### config.mk
export PLATFORM = asap7
export DESIGN_NAME = fir_dac_out
export DESIGN_NICKNAME = d
export VERILOG_FILES = /design/src/rtl/fir_dac_out.sv
export SDC_FILE = /design/constraint.sdc
export NUM_CORES = 1
export LEC_CHECK = 0
export ABC_AREA = 1
export BUFFER_PORTS_ARGS = -buffer_cell BUFx2_ASAP7_75t_R
export CORE_MARGIN = 0.5
export CORE_UTILIZATION = 32
export CORNER = BC
export DETAILED_ROUTE_END_ITERATION = 12
export HOLD_SLACK_MARGIN = 6.0
export PLACE_DENSITY_LB_ADDON = 0.08
export REMOVE_ABC_BUFFERS = 1
export SYNTH_ARGS = -nofsm -noshare
export SYNTH_HDL_FRONTEND = slang
export SYNTH_SLANG_ARGS = --single-unit
### constraint.sdc
# times in ps, capacitances in fF
create_clock -name clk -period 552 [get_ports clk]
set_clock_uncertainty 10 [all_clocks]
set_input_delay 55.2 -clock clk [delete_from_list [all_inputs] [get_ports clk]]
set_output_delay 55.2 -clock clk [all_outputs]
set_load 2 [all_outputs]
### src/rtl/fir_dac_out.sv
// FIR output stage: 32-bit sum -> 16-bit offset binary -> MSB-first SPI DAC frame.
// Define FIR_DAC_ROUND_EN for round-half-up scaling; otherwise the scale truncates toward -inf.
module fir_dac_out #(
    parameter int unsigned CLK_DIV = 2,
    parameter int unsigned SHIFT   = 15
) (
    input  logic        clk,
    input  logic        reset,
    input  logic        sample_valid,
    input  logic [31:0] fir_data_i,
    output logic        sample_ready,
    output logic        dac_cs_n,
    output logic        dac_sclk,
    output logic        dac_sdo,
    output logic        sat_flag,
    output logic [7:0]  overrun_cnt
);

    localparam int unsigned DW = (CLK_DIV > 1) ? $clog2(CLK_DIV) : 1;
    localparam logic [DW-1:0] DIV_LAST = DW'(CLK_DIV - 1);
`ifdef FIR_DAC_ROUND_EN
    localparam logic [32:0] RND = 33'd1 << (SHIFT - 1);
`else
    localparam logic [32:0] RND = '0;
`endif

    typedef enum logic [2:0] {IDLE, SCALE, START, SHIFT_BITS, STOP} state_t;

    state_t             state, next_state;
    logic [DW-1:0]      div_cnt;
    logic               phase;
    logic [3:0]         bit_cnt;
    logic [15:0]        sr;
    logic [31:0]        data;
    logic               accept, div_end, shift_en, clip;
    logic signed [32:0] sum, shifted;
    logic [15:0]        word, scaled;

    assign accept  = sample_valid && sample_ready;
    assign div_end = (div_cnt == DIV_LAST);

    always_comb begin
        sum     = $signed({data[31], data}) + $signed(RND);
        shifted = sum >>> SHIFT;
        clip    = 1'b0;
        word    = shifted[15:0];
        if (shifted > 33'sd32767) begin
            word = 16'h7FFF;
            clip = 1'b1;
        end else if (shifted < -33'sd32768) begin
            word = 16'h8000;
            clip = 1'b1;
        end
        scaled = {~word[15], word[14:0]};
    end

    always_comb begin
        next_state = state;
        shift_en   = 1'b0;
        case (state)
            IDLE:       if (accept) next_state = SCALE;
            SCALE:      next_state = START;
            START:      if (div_end) next_state = SHIFT_BITS;
            SHIFT_BITS: begin
                // falling SCLK edge for every bit but the last moves the next bit up
                shift_en = div_end && !phase && (bit_cnt != 4'd15);
                if (div_end && phase && bit_cnt == 4'd15) next_state = STOP;
            end
            STOP:       if (div_end) next_state = IDLE;
            default:    next_state = IDLE;
        endcase
    end

    always_ff @(posedge clk or posedge reset) begin
        if (reset) state <= IDLE;
        else       state <= next_state;
    end

    always_ff @(posedge clk or posedge reset) begin
        if (reset) begin
            div_cnt      <= '0;
            phase        <= 1'b0;
            bit_cnt      <= '0;
            sr           <= '0;
            data         <= '0;
            sat_flag     <= 1'b0;
            overrun_cnt  <= '0;
            sample_ready <= 1'b1;
            dac_cs_n     <= 1'b1;
            dac_sclk     <= 1'b0;
            dac_sdo      <= 1'b0;
        end else begin
            if (accept) data <= fir_data_i;

            if (state == SCALE) begin
                sr       <= scaled;
                sat_flag <= clip;
            end else if (shift_en) begin
                sr <= {sr[14:0], 1'b0};
            end

            if (state != next_state) begin
                div_cnt <= '0;
                phase   <= 1'b0;
                bit_cnt <= '0;
            end else if (state == START || state == SHIFT_BITS || state == STOP) begin
                div_cnt <= div_end ? '0 : div_cnt + 1'b1;
                if (state == SHIFT_BITS && div_end) begin
                    phase <= ~phase;
                    if (phase) bit_cnt <= bit_cnt + 4'd1;
                end
            end

            if (sample_valid && !sample_ready && overrun_cnt != 8'hFF)
                overrun_cnt <= overrun_cnt + 8'd1;

            // pins are a one-cycle registered image of the current state
            sample_ready <= (next_state == IDLE);
            dac_cs_n     <= !(state == START || state == SHIFT_BITS);
            dac_sclk     <= (state == SHIFT_BITS) && !phase;
            dac_sdo      <= (state == START || state == SHIFT_BITS) ? sr[15] : 1'b0;
        end
    end

endmodule

After elaboration in Yosys (flattened, before gate mapping)
Index checks and enable logic that the tools add are counted.
{"block": "totals", "output_inout_bits": 13, "wordCells": 72, "reg_bits": 70, "in_bits": 35}
{"block": "op_classes", "n_bitwise": 2, "n_mux": 23, "magnitude_cmp": 2, "n_addsub": 3, "reduce_logical": 22, "n_eq_ne": 8}
{"op": "16-bit two-way mux", "n": 4}
{"op": "17-bit by 16-bit > comparator with 1-bit output (second input constant)", "n": 1}
{"op": "17-bit by 16-bit < comparator with 1-bit output (second input constant)", "n": 1}
{"op": "4-bit two-way mux", "n": 4}
{"op": "3-bit case mux with 5 select lines", "n": 1}
{"op": "3-bit two-way mux", "n": 4}
{"op": "1-bit two-way mux", "n": 10}
{"op": "1-bit logical AND", "n": 9}
{"op": "8-bit by 1-bit adder with 8-bit output (second input constant)", "n": 1}
{"op": "8-bit != test (second input constant)", "n": 1}
{"op": "2-bit nonzero test", "n": 4}
{"op": "3-bit by 2-bit equality test with 1-bit output (second input constant)", "n": 2}
{"op": "3-bit zero test", "n": 2}
{"op": "4-bit by 1-bit adder with 4-bit output (second input constant)", "n": 1}
{"op": "4-bit equality test (second input constant)", "n": 1}
{"op": "4-bit != test (second input constant)", "n": 1}
{"op": "3-bit by 1-bit equality test with 1-bit output (second input constant)", "n": 1}
{"op": "3-bit equality test (second input constant)", "n": 1}
{"op": "1-bit zero test", "n": 3}
{"op": "3-bit != test", "n": 1}
{"op": "3-bit AND reduction", "n": 1}
{"op": "1-bit logical OR", "n": 2}
{"op": "1-bit inverter", "n": 2}
{"op": "2-bit AND reduction", "n": 1}
{"op": "1-bit adder (second input constant)", "n": 1}

Logic depth before layout (Yosys ltp)
Gate-level depths: netlist (run 1).
{"block": "depth", "ltp_word": 7, "ltp_mapped": 8, "depth_no_buf": 7}

Least setup slack after synthesis (run 1)
OpenSTA, ideal clock, no wires.
{"block": "synth_timing", "kind": "reg-to-reg", "startpoint": "reg state[2]", "endpoint": "reg sr[5]", "setup_ps": 14.6, "arrival_ps": 155.5, "n_path_buf": 2, "path_slack_ps": 371.9, "synth_period_minus_slack_ps": 180.1, "required_time_ps": 527.4, "stages_incl_launch_ff": 9, "path_cell_list": "DFFASRHQNx1 > BUFx6f > INVx5 > NOR3x2 > NAND2x2 > OAI21x1 > BUFx6f > NOR2x1 > AO21x2"}
{"block": "synth_between", "elab_chain_cells": 3, "word_cells_on_any_way": 5, "cone_classes": "eq/ne: 2; mux: 2; reduce/logical: 1"}
{"element": "start, declared", "line_no": "29", "text": "state_t state, next_state;"}
{"element": "start signal, assigned", "line_no": "76", "text": "else state <= next_state;"}
{"element": "3-bit by 2-bit equality test with 1-bit output", "line_no": "60", "text": "case (state)"}
{"element": "1-bit two-way mux", "line_no": "60"}
{"element": "2-bit nonzero test (no source line)"}
{"element": "end signal, assigned", "line_no": "96", "text": "sr <= scaled;"}
{"element": "end signal, assigned", "line_no": "99", "text": "sr <= {sr[14:0], 1'b0};"}
{"element": "end, declared", "line_no": "33", "text": "logic [15:0] sr;"}
Several ways; a longest one is shown, not always the timed one.
A chain may end at the register's enable or synchronous reset.

Worst setup path in the final report (run 1)
{"block": "layout_timing", "startpoint": "reg state[2]", "endpoint": "reg sr[2]"}
The elaborated chain is that of the path after synthesis.

==> results of run 1 <==
==> metal layers <==
| layer | vias up | GRT usage (%) |
|---|---|---|
| M7 | - | 0 |
| M6 | 0 | 0 |
| M5 | 0 | 1.48 |
| M4 | 22 | 2.39 |
| M3 | 71 | 10.5 |
| M2 | 1427 | 14.1 |
| M1 | 1005 | - |
==> metrics by stage <==
| step | power (mW) | std cells | worst slack [ps] | hold slack [ps] |
|---|---|---|---|---|
| 2_1_floorplan | 0.172 | 326 | 306 | 28.4 |
| 3_3_place_gp | 0.185 | 443 | 282 | 30.0 |
| 3_5_place_dp | 0.186 | 443 | 280 | 30.4 |
| 4_1_cts | 0.273 | 451 | 277 | 7.47 |
| 5_1_grt | 0.280 | 451 | 265 | 6.04 |
| 6_report | 0.268 | 451 | 275 | 9.07 |
==> kinds of logic after synthesis <==
kind of cell	after synthesis
flops	55
buf+inv	49
compound gates	66
other cells	1
xor+xnor	13
simple gates	100
==> power by group <==
part | leakage (nW) | internal [mW] | switching, mW
combinational | 18.9 | 0.0276 | 0.0282
clock | 0.718 | 0.0376 | 0.0493
sequential | 6.32 | 0.118 | 0.00802
==> Yosys cell counts, drive strengths merged (4+ instances only) <==
master,instances,area [sq um]
AND2,19,1.66
AND3,7,0.612
AO21,35,3.27
BUF,12,1.41
DFFASRHQN,55,20.8
INV,37,1.79
NAND2,16,1.52
NAND3,4,0.773
NOR2,53,4.75
OAI21,10,1.17
OAI22,14,2.04
XNOR2,4,0.642
XOR2,9,1.44
==> placed cells by master (no fill, tap or decap), types with 2 or more instances in the layout <==
| master | n |
|---|---|
| AND2x2 | 19 |
| BUFx4 | 5 |
| NAND2x2 | 2 |
| AO21x2 | 14 |
| OAI22x1 | 14 |
| AOI21x1 | 2 |
| BUFx2 | 33 |
| NAND3x1 | 3 |
| AND3x1 | 7 |
| XNOR2x2 | 4 |
| AO21x1 | 21 |
| INVx2 | 2 |
| NOR2x1 | 51 |
| INVx1 | 32 |
| OAI21x1 | 10 |
| INVx4 | 3 |
| AOI22x1 | 2 |
| NAND2x1 | 14 |
| TIEHIx1 | 55 |
| NOR2x2 | 2 |
| DFFASRHQNx1 | 55 |
| XOR2x2 | 9 |
==> sequential cells by signal, indices dropped and copies added, names as in the netlist <==
| name | cells |
|---|---|
| div_cnt | 1 |
| dac_sdo | 1 |
| state | 3 |
| overrun_cnt | 8 |
| sat_flag | 1 |
| phase | 1 |
| sr | 16 |
| sample_ready | 1 |
| data | 17 |
| dac_sclk | 1 |
| dac_cs_n | 1 |
| bit_cnt | 4 |
==> worst max-delay path, stage by stage (launching register included) <==
cell and delay [ps]:
DFFASRHQNx1 77, INVx5 13, NOR3x2 18, NAND2x2 14
OAI21x1 84, NOR2x1 22, AO21x2 22
==> worst paths after layout <==
check                           cells past startpoint  slack (ps)                          to                from
worst max-delay path                                6         275           sr[2]$_DFFE_PP0P_  state[2]$_DFF_PP0_
worst min-delay path                                2           9        data[24]$_DFFE_PP0P_      fir_data_i[24]
worst max register to register                      6         275           sr[2]$_DFFE_PP0P_  state[2]$_DFF_PP0_
worst min register to register                      1          31           sr[0]$_DFFE_PP0P_   sr[0]$_DFFE_PP0P_
max in group asynchronous                           3         391          sr[10]$_DFFE_PP0P_               reset
min in group asynchronous                           2          49  overrun_cnt[6]$_DFFE_PP0P_               reset
==> area by class of cell <==
cell class | count | area (sq um) | share of cell area, %
multi-input cells | 179 | 19.2 | 38.4
clock buffers | 7 | 0.816 | 1.63
clock inverters | 1 | 0.0875 | 0.175
tie cells | 55 | 2.41 | 4.80
flip-flops and latches | 55 | 20.8 | 41.6
inverters | 37 | 1.79 | 3.58
repair buffers | 33 | 2.42 | 4.83
well taps | 84 | 2.45 | 4.89
==> run_results.csv, run 1 <==
group,metric,value,unit
clock_tree,cts.htree.levels,2,
sta,timing.final.hold_violations,0,
sta,finalCritPeriodShare,50.1,%
global_route,grt_remaining_overflow,0,
route,remaining_drc_errors,0,
synthesis,synthFlopType,"DFFASRHQNx1",
synthesis,synth-async-reset-ratio,100,%
route,routed_wirelength,697,um
synthesis,synth.yosys.seq_area_share,48.1,%
clock_tree,clock_tree_from_tritoncts,"done",
floorplan,overall_die_height,12.6,um
route,antenna_left,0,
layout,antenna-diode-count,0,
floorplan,ioPinCount,48,
clock_tree,max_root_sink_buffers,2,
layout,design.final.nets,401,
route,vias,2525,
worst_setup_path,critPathCaptureType,"flop",
layout,fillerInstances,671,
worst_setup_path,cp-start-kind,"flop",
clock_tree,post-cts-setup-buffer-count,0,
worst_setup_path,worstPathRequired,584,ps
synthesis,synth_fa_ha_area_share,0,%
global_route,gr-usage-all-layers,5.77,%
route,drt-initial-drc-count,29,
route,avgRoutedWirePerCell,1.55,um
route,routed.top_layer,"M5",
clock_tree,cts.sinks,55,
placed_design,post_dp_cell_area,49.2,sq um
global_route,grt_first_pass_wirelength,1170,um
worst_setup_path,setup.worst_path.class,"flop to flop",
clock_tree,clk-insertion-delay-late,45,ps
sta,post-route-min-period,277,ps
clock_tree,cts-resized-gates,0,
clock_tree,cts_root_buf,"BUFx4",
route,post_drt_via_cell_ratio,5.60,
power_and_ir_drop,ir_drop,2240,uV
floorplan,coreArea,131,sq um
layout,utilization,38.2,%
synthesis,synth_simple_gate_area_share,22.2,%
layout,syn_to_final_growth,15.5,%
worst_setup_path,cp.arrival,308,ps
synthesis,yosys_register_bits,55,
route,wl_m2,333,um
synthesis,mappedNetlistArea,43.3,sq um
placed_design,place.detailed.hpwl,469,um
worst_setup_path,critical_path_peak_fanout,31,
run,max_cap_violations,0,
synthesis,combinational_family_with_the_most_area_after_synthesis,"simple AND/OR/NAND/NOR gates",
sta,clock.fmax,3620,MHz
floorplan,fp-row-count,42,
sta,setup_viol,0,
route,detailed_routing_iterations_pass_1,4,
floorplan,fp.dieArea,160,sq um
placed_design,gp_routability_congestion,0.507,
global_route,grt_max_degree,32,
route,route.m4.wl,33,um
placed_design,numPortBuffers,32,
sta,relSlewSlack,37.3,%
layout,layout-drive-gt1-share,27.2,%
layout,final_area,50.1,sq um
synthesis,synthesis.instances,284,
clock_tree,cts_clock_pin_slew_for_the_worst_setup_and_hold_paths,23,ps
clock_tree,hold_buffers,0,
synthesis,synth-compound-area-share,17.4,%
sta,setup_tns,0,ps
power_and_ir_drop,power_leakage,25.9,nW
power_and_ir_drop,cellPowerDensity,5360,mW/mm^2
synthesis,synth_cell_type_count,30,
synthesis,syn_area_per_cell,0.153,sq um
clock_tree,numCtsBuffers,5,
floorplan,die_w,12.6,um
global_route,grt_pass1_vias,2433,
min_path,timing.hold.worst.class,"primary input to flop",
synthesis,yosysWarnings,1,
route,wl_m3,316,um
synthesis,synth_xor_area_share,4.81,%
sta,grt_setup_unrepaired,"false",
sta,tightestPinTransition,201,ps
status,run_status,"completed",
sta,final-max-slew-violation-count,0,
floorplan,initial_core_util,33.1,%
(Power assumes the default switching activity.)
==> run 2: changes to the inputs <==
==> constraint.sdc (replaced) <==
# times in ps, capacitances in fF
create_clock -name clk -period 270 [get_ports clk]
set_clock_uncertainty 10 [all_clocks]
set_input_delay 27 -clock clk [delete_from_list [all_inputs] [get_ports clk]]
set_output_delay 27 -clock clk [all_outputs]
set_load 2 [all_outputs]
==> run 2 against run 1 <==
Compared with the run above:
- sequential cell count unchanged
- setup slack got worse by 230 ps
- non-clock buffer count is 55 higher
- maximum frequency increased by 24%
- die area is the same
- count of clock-buffer cells in the layout shrank 1
- utilization increased by 3.0 points
- largest power group unchanged
- highest routed layer unchanged
==> run_results.csv, run 2 (same netlist as run 1, synthesis figures left out) <==
group,metric,value,unit
worst_setup_path,worstPathRequired,293,ps
worst_setup_path,timing.critical_path.cells,"INVx5 > NOR3x2 > NAND2x2 > OAI21x1 > BUFx6f > NOR2x1 > AO21x2",
route,detailed_routing_iterations_pass_1,2,
worst_setup_path,cp_slowest_cell,"DFFASRHQNx1",
clock_tree,cts.htree.levels,2,
sta,final-max-slew-violation-count,0,
layout,largest_reg_flops,17,
layout,design.final.nets,456,
status,run_status,"completed",
power_and_ir_drop,share_seq_of_total_power,47.7,%
layout,fin_cells,506,
sta,tightestPinTransition,118,ps
sta,relSlewSlack,63.2,%
placed_design,numPortBuffers,32,
power_and_ir_drop,internal_power,359,uW
sta,timing.final.hold_violations,0,
clock_tree,numCtsBuffers,5,
clock_tree,cts.sinks,55,
clock_tree,cts_clock_pin_slew_for_the_worst_setup_and_hold_paths,21,ps
floorplan,fp-row-count,42,
worst_setup_path,worst-r2r-cell-count,7,
floorplan,initial_core_util,33.1,%
sta,finalCritPeriodShare,82.6,%
layout,largestRegisters,"data x17, sr x16, overrun_cnt x8",
min_path,timing.hold.worst.class,"primary input to async pin",
floorplan,fp.dieArea,160,sq um
layout,fillerInstances,724,
worst_setup_path,setup.worst_path.class,"flop to flop",
floorplan,overall_die_height,12.6,um
floorplan,die_w,12.6,um
floorplan,coreArea,131,sq um
layout,antenna-diode-count,0,
route,routed_wirelength,722,um
power_and_ir_drop,ir_drop,3330,uV
route,vias,2785,
global_route,grt_max_degree,32,
worst_setup_path,worst_r2r_startpoint,"state[2]$_DFF_PP0_",
worst_setup_path,critical_path_peak_fanout,31,
worst_setup_path,critical_path.top_delay_family,"flip-flops",
placed_design,placed_cells,446,
power_and_ir_drop,power.switching_fraction,33.2,%
layout,final-seq-area,20.8,sq um
global_route,grt_pass1_vias,2758,
placed_design,place_ws,51.1,ps
layout,multi_input_combinational_cell_area,19.2,sq um
sta,grt_setup_unrepaired,"false",
sta,setup_viol,0,
sta,setup_tns,0,ps
sta,post-route-min-period,223,ps
layout,layout-drive-gt1-share,36.7,%
route,post_drt_via_cell_ratio,5.50,
power_and_ir_drop,cellPowerDensity,9950,mW/mm^2
layout,final_area,54.0,sq um
power_and_ir_drop,power.combinational.fraction,23.5,%
sta,clock.fmax,4490,MHz
layout,syn_to_final_growth,24.6,%
layout,layout_common_cells,"BUFx2 (85), DFFASRHQNx1 (55), TIEHIx1 (55), NOR2x1 (51), INVx1 (32)",
clock_tree,clock_tree_from_tritoncts,"done",
layout,layout_commonest_cell,"BUFx2",
worst_setup_path,critPathCaptureType,"flop",
worst_setup_path,reg2reg_setup_slack,47,ps
clock_tree,max_root_sink_buffers,2,
worst_setup_path,cp.arrival,246,ps
placed_design,place.detailed.hpwl,489,um
clock_tree,cts_root_buf,"BUFx4",
route,antenna_left,0,
global_route,gr-usage-all-layers,6.04,%
power_and_ir_drop,power_leakage,29.2,nW
layout,largest_register,"data",
worst_setup_path,critPathBufInv,2,
layout,utilization,41.2,%
placed_design,gp_routability_congestion,0.510,
power_and_ir_drop,pwr-share-clk,28.8,%
placed_design,post_dp_cell_area,49.5,sq um
route,avgRoutedWirePerCell,1.43,um
global_route,grt_first_pass_wirelength,1230,um
worst_setup_path,critPathMaxStageDelay,76,ps
floorplan,ioPinCount,48,
run,max_cap_violations,0,
power_and_ir_drop,power.net_switching,178,uW
worst_setup_path,critical_path.reg2reg.endpoint,"sr[4]$_DFFE_PP0P_",
clock_tree,clk-insertion-delay-late,45,ps
worst_setup_path,cp-start-kind,"flop",
sta,setup_ws,47.1,ps
global_route,grt_remaining_overflow,0,
route,remaining_drc_errors,0,
route,drt-initial-drc-count,36,
==> run 2: cell types whose count changed in the layout (fill, tap and decap cells not counted), sizes merged <==
cell / delta
INV: +1
BUF: +54
==> run 2: worst max-delay path by stage <==
stage / start / to / slack, ps / depth (start not counted)
after floorplan: state[2]$_DFF_PP0_ / sr[10]$_DFFE_PP0P_ / 24 / 5
after global placement: state[2]$_DFF_PP0_ / sr[15]$_DFFE_PP0P_ / 51 / 5
after detailed placement: state[2]$_DFF_PP0_ / sr[15]$_DFFE_PP0P_ / 51 / 5
after CTS: state[2]$_DFF_PP0_ / sr[6]$_DFFE_PP0P_ / 49 / 4
after global routing: state[2]$_DFF_PP0_ / sr[3]$_DFFE_PP0P_ / 40 / 7
final: state[2]$_DFF_PP0_ / sr[4]$_DFFE_PP0P_ / 47 / 7
==> run 2: metrics by stage <==
step / hold WS (ps) / total power [mW]
after global placement: 29.9 / 0.379
final: 7.46 / 0.537
after CTS: 6.86 / 0.547
after global routing: 7.60 / 0.560
after floorplan: 19.9 / 0.351
after detailed placement: 30.3 / 0.380
==> run 2: final cells by class <==
cell class                 instances  share of cell area [%]
sequential                        55                    38.6
multi-input combinational        179                    35.6
timing repair buffer              88                    12.1
tap                               84                    4.54
tie                               55                    4.45
inverter                          37                    3.32
clock buffer                       6                    1.08
clock inverter                     2                   0.270
==> run 2: worst reg2reg max path, stage by stage (launching register included) <==
cell         delay [ps]
DFFASRHQNx1          76
INVx5                17
NOR3x2               18
NAND2x2              21
OAI21x1              11
BUFx6f               24
NOR2x1               22
AO21x2               14
==> run 2: repair_timing <==
item	4_1_cts	5_1_grt
hold buffers	52	0
endpoints found under the hold margin	31	0
setup buffers	0	0
gates resized for setup	0	0
==> run 2: routing by layer <==
layer	GRT usage [%]	wire length, um
M3	11.5	334
M7	0	0
M2	14.3	334
M5	2.26	19
M4	1.66	33
M6	0	0
==> run 2: power groups by stage <==
stage	Sequential, mW	Combinational, mW	Clock (mW)
floorplan	0.263	0.0878	0
global placement	0.264	0.115	0
detailed placement	0.264	0.116	0
CTS	0.257	0.127	0.163
global route	0.258	0.133	0.169
finish	0.257	0.126	0.155
==> run 3: changes to the inputs <==
==> constraint.sdc (replaced) <==
# times in ps, capacitances in fF
create_clock -name clk -period 210 [get_ports clk]
set_clock_uncertainty 10 [all_clocks]
set_input_delay 21 -clock clk [delete_from_list [all_inputs] [get_ports clk]]
set_output_delay 21 -clock clk [all_outputs]
set_load 2 [all_outputs]
==> run 3 against run 2 <==
Compared with the run above:
- setup slack worse by 41 ps
- highest routed layer unchanged
- global-route usage is 0.13 points higher
- clock power is 41% higher
==> run_results.csv, run 3 (same netlist as run 1, synthesis figures left out) <==
group,metric,value,unit
route,avgRoutedWirePerCell,1.39,um
placed_design,place_ws,10.8,ps
layout,fillerInstances,713,
floorplan,ioPinCount,48,
global_route,grt_pass1_vias,2861,
worst_setup_path,setup.worst_path.class,"flop to flop",
sta,setup_ws,6.21,ps
power_and_ir_drop,cellPowerDensity,12700,mW/mm^2
global_route,gr-usage-all-layers,6.18,%
layout,layout_common_cells,"BUFx2 (94), DFFASRHQNx1 (55), TIEHIx1 (55), NOR2x1 (51), INVx1 (32)",
floorplan,fp-row-count,42,
layout,antenna-diode-count,0,
layout,layout_commonest_cell,"BUFx2",
sta,final-max-slew-violation-count,0,
clock_tree,max_root_sink_buffers,2,
placed_design,gp_routability_congestion,0.516,
worst_setup_path,worstPathRequired,233,ps
worst_setup_path,reg2reg_setup_slack,6,ps
clock_tree,cts_root_buf,"BUFx4",
route,remaining_drc_errors,0,
global_route,grt_first_pass_wirelength,1270,um
sta,relSlewSlack,76.0,%
sta,clock.fmax,4910,MHz
clock_tree,cts_clock_pin_slew_for_the_worst_setup_and_hold_paths,22,ps
sta,setup_viol,0,
layout,largest_reg_flops,17,
layout,design.final.nets,479,
floorplan,coreArea,131,sq um
worst_setup_path,critical_path_peak_fanout,15,
sta,finalCritPeriodShare,97.0,%
min_path,timing.hold.worst.class,"primary input to flop",
clock_tree,cts.htree.levels,2,
route,vias,2862,
layout,layout-drive-gt1-share,40.0,%
global_route,grt_remaining_overflow,0,
layout,utilization,42.9,%
route,detailed_routing_iterations_pass_1,2,
worst_setup_path,cp-start-kind,"flop",
floorplan,fp.dieArea,160,sq um
clock_tree,clock_tree_from_tritoncts,"done",
placed_design,place.detailed.hpwl,505,um
clock_tree,cts.sinks,55,
global_route,grt_max_degree,28,
layout,final_area,56.2,sq um
layout,fin_cells,529,
layout,largest_register,"data",
sta,grt_setup_unrepaired,"false",
sta,tightestPinTransition,76.9,ps
clock_tree,numCtsBuffers,5,
route,post_drt_via_cell_ratio,5.41,
floorplan,die_w,12.6,um
placed_design,numPortBuffers,32,
route,antenna_left,0,
sta,timing.final.hold_violations,0,
sta,post-route-min-period,204,ps
run,max_cap_violations,0,
layout,syn_to_final_growth,29.6,%
placed_design,post_dp_cell_area,50.9,sq um
clock_tree,clk-insertion-delay-late,45,ps
layout,largestRegisters,"data x17, sr x16, overrun_cnt x8",
route,drt-initial-drc-count,52,
status,run_status,"completed",
floorplan,overall_die_height,12.6,um
worst_setup_path,critPathCaptureType,"flop",
floorplan,initial_core_util,33.1,%
power_and_ir_drop,power_leakage,31.8,nW
power_and_ir_drop,ir_drop,5840,uV
worst_setup_path,cp.arrival,227,ps
route,routed_wirelength,733,um
placed_design,placed_cells,460,
-- run 3: layer usage --
layer / share of wire [%] / vias up / global-route usage, % / routed length (um)
M1: - / 1161 / - / -
M2: 48 / 1616 / 15.1 / 349
M3: 46 / 63 / 11.4 / 336
M4: 4.5 / 22 / 2.31 / 33
M5: 1.9 / 0 / 1.51 / 14
M6: 0 / 0 / 0 / 0
M7: 0 / - / 0 / 0
-- run 3: repair_timing --
item	4_1_cts	5_1_grt
setup buffers	0	0
hold endpoints to repair	29	0
resized for setup	0	0
hold buffers	61	0
-- run 3: where the power goes --
group          leakage [nW]  internal (mW)  switching, mW
clock                 0.658         0.0892          0.130
combinational          24.8         0.0866         0.0790
sequential             6.32          0.309         0.0207
-- run 3: worst paths after layout --
kind                                     from                    to  depth (start not counted)
setup / recovery           state[2]$_DFF_PP0_     sr[4]$_DFFE_PP0P_                          7
hold / removal                 fir_data_i[24]  data[24]$_DFFE_PP0P_                          5
setup reg to reg           state[2]$_DFF_PP0_     sr[4]$_DFFE_PP0P_                          7
hold reg to reg             sr[0]$_DFFE_PP0P_     sr[0]$_DFFE_PP0P_                          1
max in group asynchronous               reset     sr[8]$_DFFE_PP0P_                          6
min in group asynchronous               reset  data[31]$_DFFE_PP0P_                          5
-- run 3: worst max-delay path, stage by stage (launching register included) --
cell and delay, ps:
DFFASRHQNx1 64, INVx5 13, NOR3x2 12, NAND2x2 16, OAI21x1 22, BUFx6f 26
NOR2x1 10, AO21x2 13
-- run 3: final cells by class --
class                      instances  area [sq um]  area share, %
clock inverter                     1         0.102          0.182
tie                               55          2.41           4.28
sequential                        55          20.8           37.1
multi-input combinational        179          19.2           34.3
inverter                          37          1.79           3.19
timing repair buffer             111          8.59           15.3
clock buffer                       7         0.758           1.35
tap                               84          2.45           4.36
-- run 3: metrics by stage --
step	power [mW]	hold WS [ps]	TNS (ps)
after floorplan	0.451	13.9	-549
after CTS	0.727	8.80	0
after global routing	0.746	8.69	0
after detailed placement	0.490	25.9	0
after global placement	0.489	25.8	0
final	0.714	11.3	0
